**src/rtl/radar_median_filter_ch.sv**
```systemverilog
// Sliding-window per-axis signed median filter for radar point streams.
// Ports: clk/rst (sync, active-high), flush, mode, thresh,
//   in_valid/in_ready/in_point, out_valid/out_ready/out_point/out_filtered.
module radar_median_filter_ch #(
    parameter int POINT_W   = 128,
    parameter int COORD_W   = 32,
    parameter int NUM_AXES  = 3,
    parameter int WIN_DEPTH = 5,
    parameter int CNT_W     = 4
) (
    input  logic               clk,
    input  logic               rst,
    input  logic               flush,
    input  logic [1:0]         mode,
    input  logic [COORD_W-1:0] thresh,
    input  logic               in_valid,
    output logic               in_ready,
    input  logic [POINT_W-1:0] in_point,
    output logic               out_valid,
    input  logic               out_ready,
    output logic [POINT_W-1:0] out_point,
    output logic               out_filtered
);

    localparam int MID = WIN_DEPTH / 2;
    localparam logic [CNT_W-1:0] FULL = CNT_W'(WIN_DEPTH);
    localparam logic [CNT_W-1:0] LAST = CNT_W'(WIN_DEPTH - 1);
    localparam logic [CNT_W-1:0] ONE  = CNT_W'(1);

    typedef enum logic [1:0] {
        IDLE,
        SORT,
        OUT
    } state_t;

    state_t             state;
    logic [CNT_W-1:0]   cnt_q;
    logic [CNT_W-1:0]   cnt_sh;
    logic [CNT_W-1:0]   pass_q;
    logic [POINT_W-1:0] point_q;
    logic [1:0]         mode_q;
    logic [COORD_W-1:0] thresh_q;
    logic [POINT_W-1:0] comp_point;

    logic [COORD_W-1:0] win_q  [WIN_DEPTH][NUM_AXES];
    logic [COORD_W-1:0] win_sh [WIN_DEPTH][NUM_AXES];
    logic [COORD_W-1:0] srt_q  [WIN_DEPTH][NUM_AXES];
    logic [COORD_W-1:0] srt_nx [WIN_DEPTH][NUM_AXES];

    // Per-axis output value; outlier test uses a one-bit-wider
    // signed difference so extreme operands cannot overflow.
    function automatic logic [COORD_W-1:0] pick(
        input logic [COORD_W-1:0] raw,
        input logic [COORD_W-1:0] med,
        input logic [1:0]         md,
        input logic [COORD_W-1:0] th
    );
        logic [COORD_W:0] diff;
        logic [COORD_W:0] mag;
        diff = {raw[COORD_W-1], raw} - {med[COORD_W-1], med};
        mag  = diff[COORD_W] ? -diff : diff;
        unique case (md)
            2'b00:   pick = raw;
            2'b10:   pick = (mag > {1'b0, th}) ? med : raw;
            default: pick = med;
        endcase
    endfunction

    // Window as it will look after accepting in_point this cycle.
    // A simultaneous flush empties the older slots first.
    always_comb begin
        for (int i = 0; i < WIN_DEPTH; i++) begin
            for (int a = 0; a < NUM_AXES; a++) begin
                if (i == 0) begin
                    win_sh[i][a] = in_point[COORD_W*a +: COORD_W];
                end else if (flush) begin
                    win_sh[i][a] = '0;
                end else begin
                    win_sh[i][a] = win_q[i-1][a];
                end
            end
        end
        if (flush) begin
            cnt_sh = ONE;
        end else if (cnt_q == FULL) begin
            cnt_sh = FULL;
        end else begin
            cnt_sh = cnt_q + ONE;
        end
    end

    // One odd-even transposition pass; pairs are disjoint so every
    // compare-swap reads the registered copy.
    always_comb begin
        srt_nx = srt_q;
        for (int i = 0; i < WIN_DEPTH - 1; i++) begin
            if (i[0] == pass_q[0]) begin
                for (int a = 0; a < NUM_AXES; a++) begin
                    if ($signed(srt_q[i][a]) > $signed(srt_q[i+1][a])) begin
                        srt_nx[i][a]   = srt_q[i+1][a];
                        srt_nx[i+1][a] = srt_q[i][a];
                    end
                end
            end
        end
    end

    // Bits above the filtered axes stay as the latched raw point.
    always_comb begin
        comp_point = point_q;
        for (int a = 0; a < NUM_AXES; a++) begin
            comp_point[COORD_W*a +: COORD_W] =
                pick(point_q[COORD_W*a +: COORD_W], srt_nx[MID][a],
                     mode_q, thresh_q);
        end
    end

    always_ff @(posedge clk) begin
        if (rst) begin
            state        <= IDLE;
            cnt_q        <= '0;
            pass_q       <= '0;
            point_q      <= '0;
            mode_q       <= 2'b00;
            thresh_q     <= '0;
            in_ready     <= 1'b1;
            out_valid    <= 1'b0;
            out_point    <= '0;
            out_filtered <= 1'b0;
            for (int i = 0; i < WIN_DEPTH; i++) begin
                for (int a = 0; a < NUM_AXES; a++) begin
                    win_q[i][a] <= '0;
                    srt_q[i][a] <= '0;
                end
            end
        end else begin
            if (flush) begin
                cnt_q <= '0;
                for (int i = 0; i < WIN_DEPTH; i++) begin
                    for (int a = 0; a < NUM_AXES; a++) begin
                        win_q[i][a] <= '0;
                    end
                end
            end
            unique case (state)
                IDLE: begin
                    if (in_valid) begin
                        win_q    <= win_sh;
                        srt_q    <= win_sh;
                        cnt_q    <= cnt_sh;
                        pass_q   <= '0;
                        point_q  <= in_point;
                        mode_q   <= mode;
                        thresh_q <= thresh;
                        in_ready <= 1'b0;
                        if (cnt_sh == FULL && mode != 2'b00) begin
                            state <= SORT;
                        end else begin
                            state        <= OUT;
                            out_valid    <= 1'b1;
                            out_point    <= in_point;
                            out_filtered <= 1'b0;
                        end
                    end
                end
                SORT: begin
                    srt_q  <= srt_nx;
                    pass_q <= pass_q + ONE;
                    if (pass_q == LAST) begin
                        state        <= OUT;
                        out_valid    <= 1'b1;
                        out_point    <= comp_point;
                        out_filtered <= 1'b1;
                    end
                end
                OUT: begin
                    if (out_ready) begin
                        state     <= IDLE;
                        out_valid <= 1'b0;
                        in_ready  <= 1'b1;
                    end
                end
                default: state <= IDLE;
            endcase
        end
    end

endmodule

```
**config.mk**
```make
export PLATFORM = asap7
export DESIGN_NAME = radar_median_filter_ch
export DESIGN_NICKNAME = d
export VERILOG_FILES = /design/src/rtl/radar_median_filter_ch.sv
export SDC_FILE = /design/constraint.sdc
export NUM_CORES = 2
export LEC_CHECK = 0
export BUFFER_PORTS_ARGS = -buffer_cell BUFx4_ASAP7_75t_R
export CORE_ASPECT_RATIO = 0.75
export CORE_MARGIN = 0.75
export CORE_UTILIZATION = 50
export CORNER = TC
export CTS_BUF_LIST = BUFx8_ASAP7_75t_R BUFx16f_ASAP7_75t_R
export DETAILED_ROUTE_END_ITERATION = 10
export GPL_ROUTABILITY_DRIVEN = 1
export PLACE_DENSITY = 0.69
export SYNTH_ARGS = -nofsm -noshare
export SYNTH_HDL_FRONTEND = slang
export SYNTH_SLANG_ARGS = --single-unit
```
**constraint.sdc**
```tcl
# times in ps, capacitances in fF
create_clock -name clk -period 1960 [get_ports clk]
set_input_delay 392 -clock clk [delete_from_list [all_inputs] [get_ports clk]]
set_output_delay 392 -clock clk [all_outputs]
set_load 5 [all_outputs]
```
== Yosys cells after proc, flatten, opt, wreduce, memory -nomap -nowiden ==
Index checks and enable logic that the tools add are counted.

* Output and inout bits: 131
* Bits in registers: 1,263
* Word-level logic and storage cells: 181
* Input port bits: 167

* $lt $le $gt $ge: 15
* Reductions and logical operators: 19
* Muxes and demuxes: 81
* Equality and inequality tests: 18
* Add/subtract/negate cells: 8

{| class="wikitable"
|+ Operator list
! cell !! count
|-
| 480-bit 2-to-1 mux || 4
|-
| 32-bit 2-to-1 mux || 39
|-
| 480-bit case mux with 2 select lines || 1
|-
| 192-bit 2-to-1 mux || 4
|-
| 32-bit > comparator || 12
|-
| 128-bit 2-to-1 mux || 3
|-
| 128-bit case mux with 2 select lines || 1
|-
| 32-bit case mux with 2 select lines || 3
|-
| 33-bit by 32-bit > comparator with 1-bit output || 3
|-
| 33-bit 2-to-1 mux || 3
|-
| 33-bit negation || 3
|-
| 32-bit by 32-bit subtractor with 33-bit output || 3
|-
| 4-bit AND reduction || 7
|-
| 4-bit 2-to-1 mux || 6
|-
| 2-bit != test (second input constant) || 12
|-
| 4-bit by 3-bit == test with 1-bit output (second input constant) || 3
|-
| 4-bit by 1-bit adder with 4-bit output (second input constant) || 2
|-
| 1-bit 2-to-1 mux || 8
|-
| 2-bit 2-to-1 mux || 4
|-
| 4-bit case mux with 2 select lines || 1
|-
| 2-bit case mux with 3 select lines || 1
|-
| 3-bit AND reduction || 2
|-
| 2-bit nonzero test || 3
|-
| 5-bit AND reduction || 1
|-
| 8 further kinds || 12
|}

== Longest topological paths before layout ==
* Depth in word-level cells: 15
* Depth in mapped cells: 42
* Depth with buffers taken out: 38

== Worst setup path after synthesis ==
Ideal clock, no wire load.

* Kind: reg-to-reg
* Start: register srt_q[285] (netlist bit)
* End: register out_point[1]
* Data arrival time: 1,162.2 ps
* Stages on the path, launching flop included: 42
* Setup slack: 777.4 ps
* Period minus slack after synthesis: 1,182.6 ps
* Cells stage by stage: DFFHQNx1 BUFx4f XNOR2x2 AND4x1 AND4x1 AND3x4 AND2x2 OR4x1 BUFx3 BUFx2 BUFx2 AND3x1 AO31x2 XNOR2x2 OR4x1 INVx1 AND4x1 AO21x1 [... 6 more ...] FAx1 INVx1 BUFx2 OR2x2 XOR2x2 AO22x1 AOI21x1 AOI22x1 MAJx2 AO21x1 AO221x1 AO221x1 AOI211x1 OR3x2 AND2x4 BUFx6f NAND2x1 AO32x1

* Word-level cells in the longest chain between the ends: 13

{| class="wikitable"
|+ RTL lines
! element !! RTL line !! source
|-
| start: declaration || 47 || <nowiki>logic [COORD_W-1:0] srt_q [WIN_DEPTH][NUM_AXES];</nowiki>
|-
| start signal: assignment || 149 || <nowiki>srt_q <= win_sh;</nowiki>
|-
| start signal: assignment || 167 || <nowiki>srt_q <= srt_nx;</nowiki>
|-
| 32-bit > comparator || 99 || <nowiki>if ($signed(srt_q[i][a]) > $signed(srt_q[i+1][a])) begin</nowiki>
|-
| 32-bit 2-to-1 mux || 99 ||
|-
| 192-bit 2-to-1 mux || 97 || <nowiki>if (i[0] == pass_q[0]) begin</nowiki>
|-
| 32-bit 2-to-1 mux || 99 ||
|-
| 192-bit 2-to-1 mux (*) || 97 ||
|-
| 32-bit by 32-bit subtractor with 33-bit output || 60 || <nowiki>diff = {raw[COORD_W-1], raw} - {med[COORD_W-1], med};</nowiki>
|-
| 33-bit negation || 61 || <nowiki>mag = diff[COORD_W] ? -diff : diff;</nowiki>
|-
| 33-bit 2-to-1 mux || 61 ||
|-
| 33-bit by 32-bit > comparator with 1-bit output || 64 || <nowiki>2'b10: pick = (mag > {1'b0, th}) ? med : raw;</nowiki>
|-
| 32-bit 2-to-1 mux || 64 ||
|-
| 32-bit case mux with 2 select lines (*) || 62 || <nowiki>unique case (md)</nowiki>
|-
| 128-bit 2-to-1 mux (*) || 169 || <nowiki>if (pass_q == LAST) begin</nowiki>
|-
| 128-bit case mux with 2 select lines (*) || 145 || <nowiki>unique case (state)</nowiki>
|-
| end signal: assignment || 161 || <nowiki>out_point <= in_point;</nowiki>
|-
| end signal: assignment || 172 || <nowiki>out_point <= comp_point;</nowiki>
|-
| end: declaration || 21 || <nowiki>output logic [POINT_W-1:0] out_point,</nowiki>
|}

Every way passes the cells marked *; elsewhere a longest branch is shown, timed or not. The select of a mux whose other input is x is not followed.
A chain may end at the register's enable or synchronous reset.

== Worst setup path after layout ==
* Start: register srt_q[206] (netlist bit)
* End: register out_point[72]

The elaborated chain is that of the path after synthesis.

==> run_results.csv <==
group,metric,value,unit
status,status,"complete, but fails checks",
status,violations,"slew limit",
synth,synth-simple-area-share,22.3,%
synth,syn-cell-area,1290,µm²
sta,max_freq,595,MHz
grt,grt_max_degree,161,
power_and_ir_drop,p_total,2.62,mW
worst_setup_path,cp-end-kind,"register",
final_layout,fill_cells,12600,
hold_path,hold_start,"in_ready$_SDFFE_PP1P_",
final_layout,multi_input_area,849,µm²
cts,cts_resized,0,
synth,syn_inst,10200,
synth,ys_types,56,
cts,cts_inserted_buffers,67,
final_layout,layout-drive-gt1-share,36.6,%
worst_setup_path,cp_slowest_stage_delay,95,ps
sta,fin_crit_sh,85.8,%
synth,ys_seq_elements,1167,
sta,relSlewSlack,-2.95,%
cts,htree_num_levels,3,
cts,tritoncts,"done",
floorplanning,core_area,2570,µm²
worst_setup_path,crit_path_frequent_cell,"AND4x1",
route,viasPerCell,10.2,
final_layout,fin_nets,9948,
worst_setup_path,crit_path_start,"srt_q[206]$_SDFFE_PP0P_",
worst_setup_path,path_max_fanout,50,
grt,grt_pass1_wl,55.8,mm
route,post-route-drc-count,0,
final_layout,final-seq-area,340,µm²
worst_setup_path,slowest_stage,"INVx1",
synth,synth-compound-area-share,34.4,%
route,routedWlPerCell,3.84,µm
worst_setup_path,critical_path_required,2044,ps
synth,synth-async-reset-ratio,0,%
route,vias,105000,
worst_setup_path,critPathArrivalTime,1765,ps
cts,clock_path_buffers,3,
cts,clk_pin_slew,17,ps
synth,seq_area_frac_synth,26.3,%
floorplanning,rows,162,
worst_setup_path,crit_type,"reg -> reg",
synth,synthAdderAreaFrac,1.86,%
cts,cts_sinks,1167,
sta,fin_skew,15.4,ps
floorplanning,start_util,50.4,%
hold_path,min_path_type,"reg -> reg",
cts,cts_hold_buf,0,
sta,final_hold_viol_count,0,
power_and_ir_drop,peakVddDrop,0.00113,V
cts,root_buffer,"BUFx16f",
worst_setup_path,reg2reg_from,"srt_q[206]$_SDFFE_PP0P_",
sta,drv_slew,71,
route,drtPass1Iterations,8,
flow_run,cap_violations,0,
placed_design,hpwl,28.0,mm
sta,setup_viol,0,
grt,grt_pass1_vias,87100,
placed_design,portBuffers,297,
synth,synth_ff_type,"DFFHQNx1",
cts,cts.repair_timing.setup_buffer_count,0,
grt,grt_use_total,16.4,%
synth,synth-xor-area-share,7.13,%
floorplanning,dieArea,2740,µm²
worst_setup_path,critPathLaunchType,"register",
synth,synth_comb_area_leader,"compound AO/OA/AOI/OAI gates",
route,routed_wl,39.6,mm
synth,synth_nets,10400,
final_layout,area_growth,1.39,%
placed_design,gp_congestion,0.643,
power_and_ir_drop,power-per-cell-area,2000,nW/µm²
grt,grt-ovfl-total,0,
sta,rsz0062_at_grt,"no",
sta,worst_pin_slew,329,ps
floorplanning,io_pins,298,
sta,tns,0,ps
power_and_ir_drop,p_leak,1110,nW
cts,clk_latency,104,ps
synth,avgSynthCellArea,0.127,µm²
synth,yosys_warnings,1,
route,drt-initial-drc-count,3234,
floorplanning,fp.dieH,45.5,µm
sta,whs,53.3,ps
route,drtAntennaViolNets,0,
sta,period_needed,1681,ps
floorplanning,die_w,60.2,µm
final_layout,diodes,0,
layer usage:
| metal | share of wire (%) | track usage, % | wire [µm] | vias up |
|---|---|---|---|---|
| M1 | - | - | - | 36100 |
| M2 | 36 | 40.9 | 14300 | 58100 |
| M3 | 44 | 30.5 | 17600 | 10300 |
| M4 | 17 | 6.77 | 6820 | 790 |
| M5 | 2.1 | 2.19 | 845 | 24 |
| M6 | 0.030 | 0.0203 | 12 | 2 |
| M7 | 0.043 | 0.0626 | 17 | - |
power breakdown:
group / leakage [nW] / internal, mW / total (mW) / switching, mW
Combinational: 807 / 0.586 / 1.25 / 0.668
Clock: 41.1 / 0.269 / 0.544 / 0.275
Sequential: 262 / 0.759 / 0.825 / 0.0657
critical path, delay by kind of cell, from the launching register on:
family,cells,cell delay (ps)
xor gates and xnor gates,3,114
AOI/OAI and AO/OA,11,438
DFF,1,90
buffers and inverters,5,286
adders and majority gates,3,77
and+or+nand+nor,14,539
cell usage after synthesis, drive strengths merged, types with 180 or more instances:
cell    number  area (µm²)
AO21       444        38.9
AOI211     366        64.0
BUF        915        69.1
OR3        616        53.9
AOI21      237        27.6
AND3       363        31.9
AND2       313        27.5
NOR2       270        23.7
INV        784        34.3
OA211      957         112
DFFHQN    1167         340
OR2        180        15.7
NAND2     1045        91.5
OA21       444        45.3
XNOR2      483        77.6
cell type report:
type / instances / area share (%)
multi-input combinational: 7341 / 64.8
sequential: 1167 / 26.0
timing repair buffer: 414 / 3.45
inverter: 784 / 2.62
clock buffer: 77 / 1.83
tap: 488 / 1.09
clock inverter: 41 / 0.258
logic make-up (layout without fill, tap and decap cells):
| family | after synthesis | after routing |
|---|---|---|
| AO/OA/AOI/OAI | 3426 | 3426 |
| adder cells (fa/ha/maj) | 180 | 180 |
| AND/OR/NAND/NOR | 3161 | 3161 |
| XOR/XNOR | 574 | 574 |
| flip-flops | 1167 | 1167 |
| buffers and inverters | 1699 | 1316 |
path summary, 6_finish.rpt:
check,to,slack (ps),depth (start not counted)
max,out_point[72]$_SDFFE_PP0P_,279,36
min reg2reg,in_ready$_SDFFE_PP1P_,53,1
min,in_ready$_SDFFE_PP1P_,53,1
max reg2reg,out_point[72]$_SDFFE_PP0P_,279,36
flip-flops by register name, indices dropped and copies added, names as in the netlist:
register,flops
out_point,128
thresh_q,32
out_filtered,1
pass_q,4
point_q,128
cnt_q,4
out_valid,1
mode_q,2
win_q,384
srt_q,480
state,2
in_ready,1
stage by stage:
| stage | instances | instance area [µm²] | util (%) | setup slack, ps |
|---|---|---|---|---|
| 3_3_place_gp | 10200 | 1280 | 49.9 | 386 |
| 6_report | 10300 | 1310 | 51.1 | 279 |
| 2_1_floorplan | 10200 | 1290 | - | 777 |
| 5_1_grt | 10300 | 1310 | 51.1 | 274 |
| 3_5_place_dp | 10200 | 1280 | 49.9 | 371 |
| 4_1_cts | 10300 | 1310 | 51.0 | 356 |
cells in the final DEF (no fill, tap or decap), types with 153 or more instances in the layout:
| master | netlist | final |
|---|---|---|
| DFFHQNx1 | 1167 | 1165 |
| XNOR2x2 | 471 | 471 |
| INVx1 | 781 | 791 |
| NAND2x1 | 1044 | 1044 |
| OR3x1 | 613 | 613 |
| AO21x1 | 441 | 439 |
| AND3x1 | 359 | 358 |
| AND4x1 | 153 | 153 |
| AOI21x1 | 237 | 237 |
| AOI211x1 | 366 | 366 |
| BUFx4 | 0 | 295 |
| OR2x2 | 180 | 180 |
| OA211x2 | 957 | 957 |
| NOR2x1 | 269 | 269 |
| OA21x2 | 444 | 444 |
| AO221x1 | 156 | 156 |
| MAJx2 | 174 | 174 |
| AND2x2 | 311 | 311 |
Note: power is estimated with default switching activity, not from simulation.
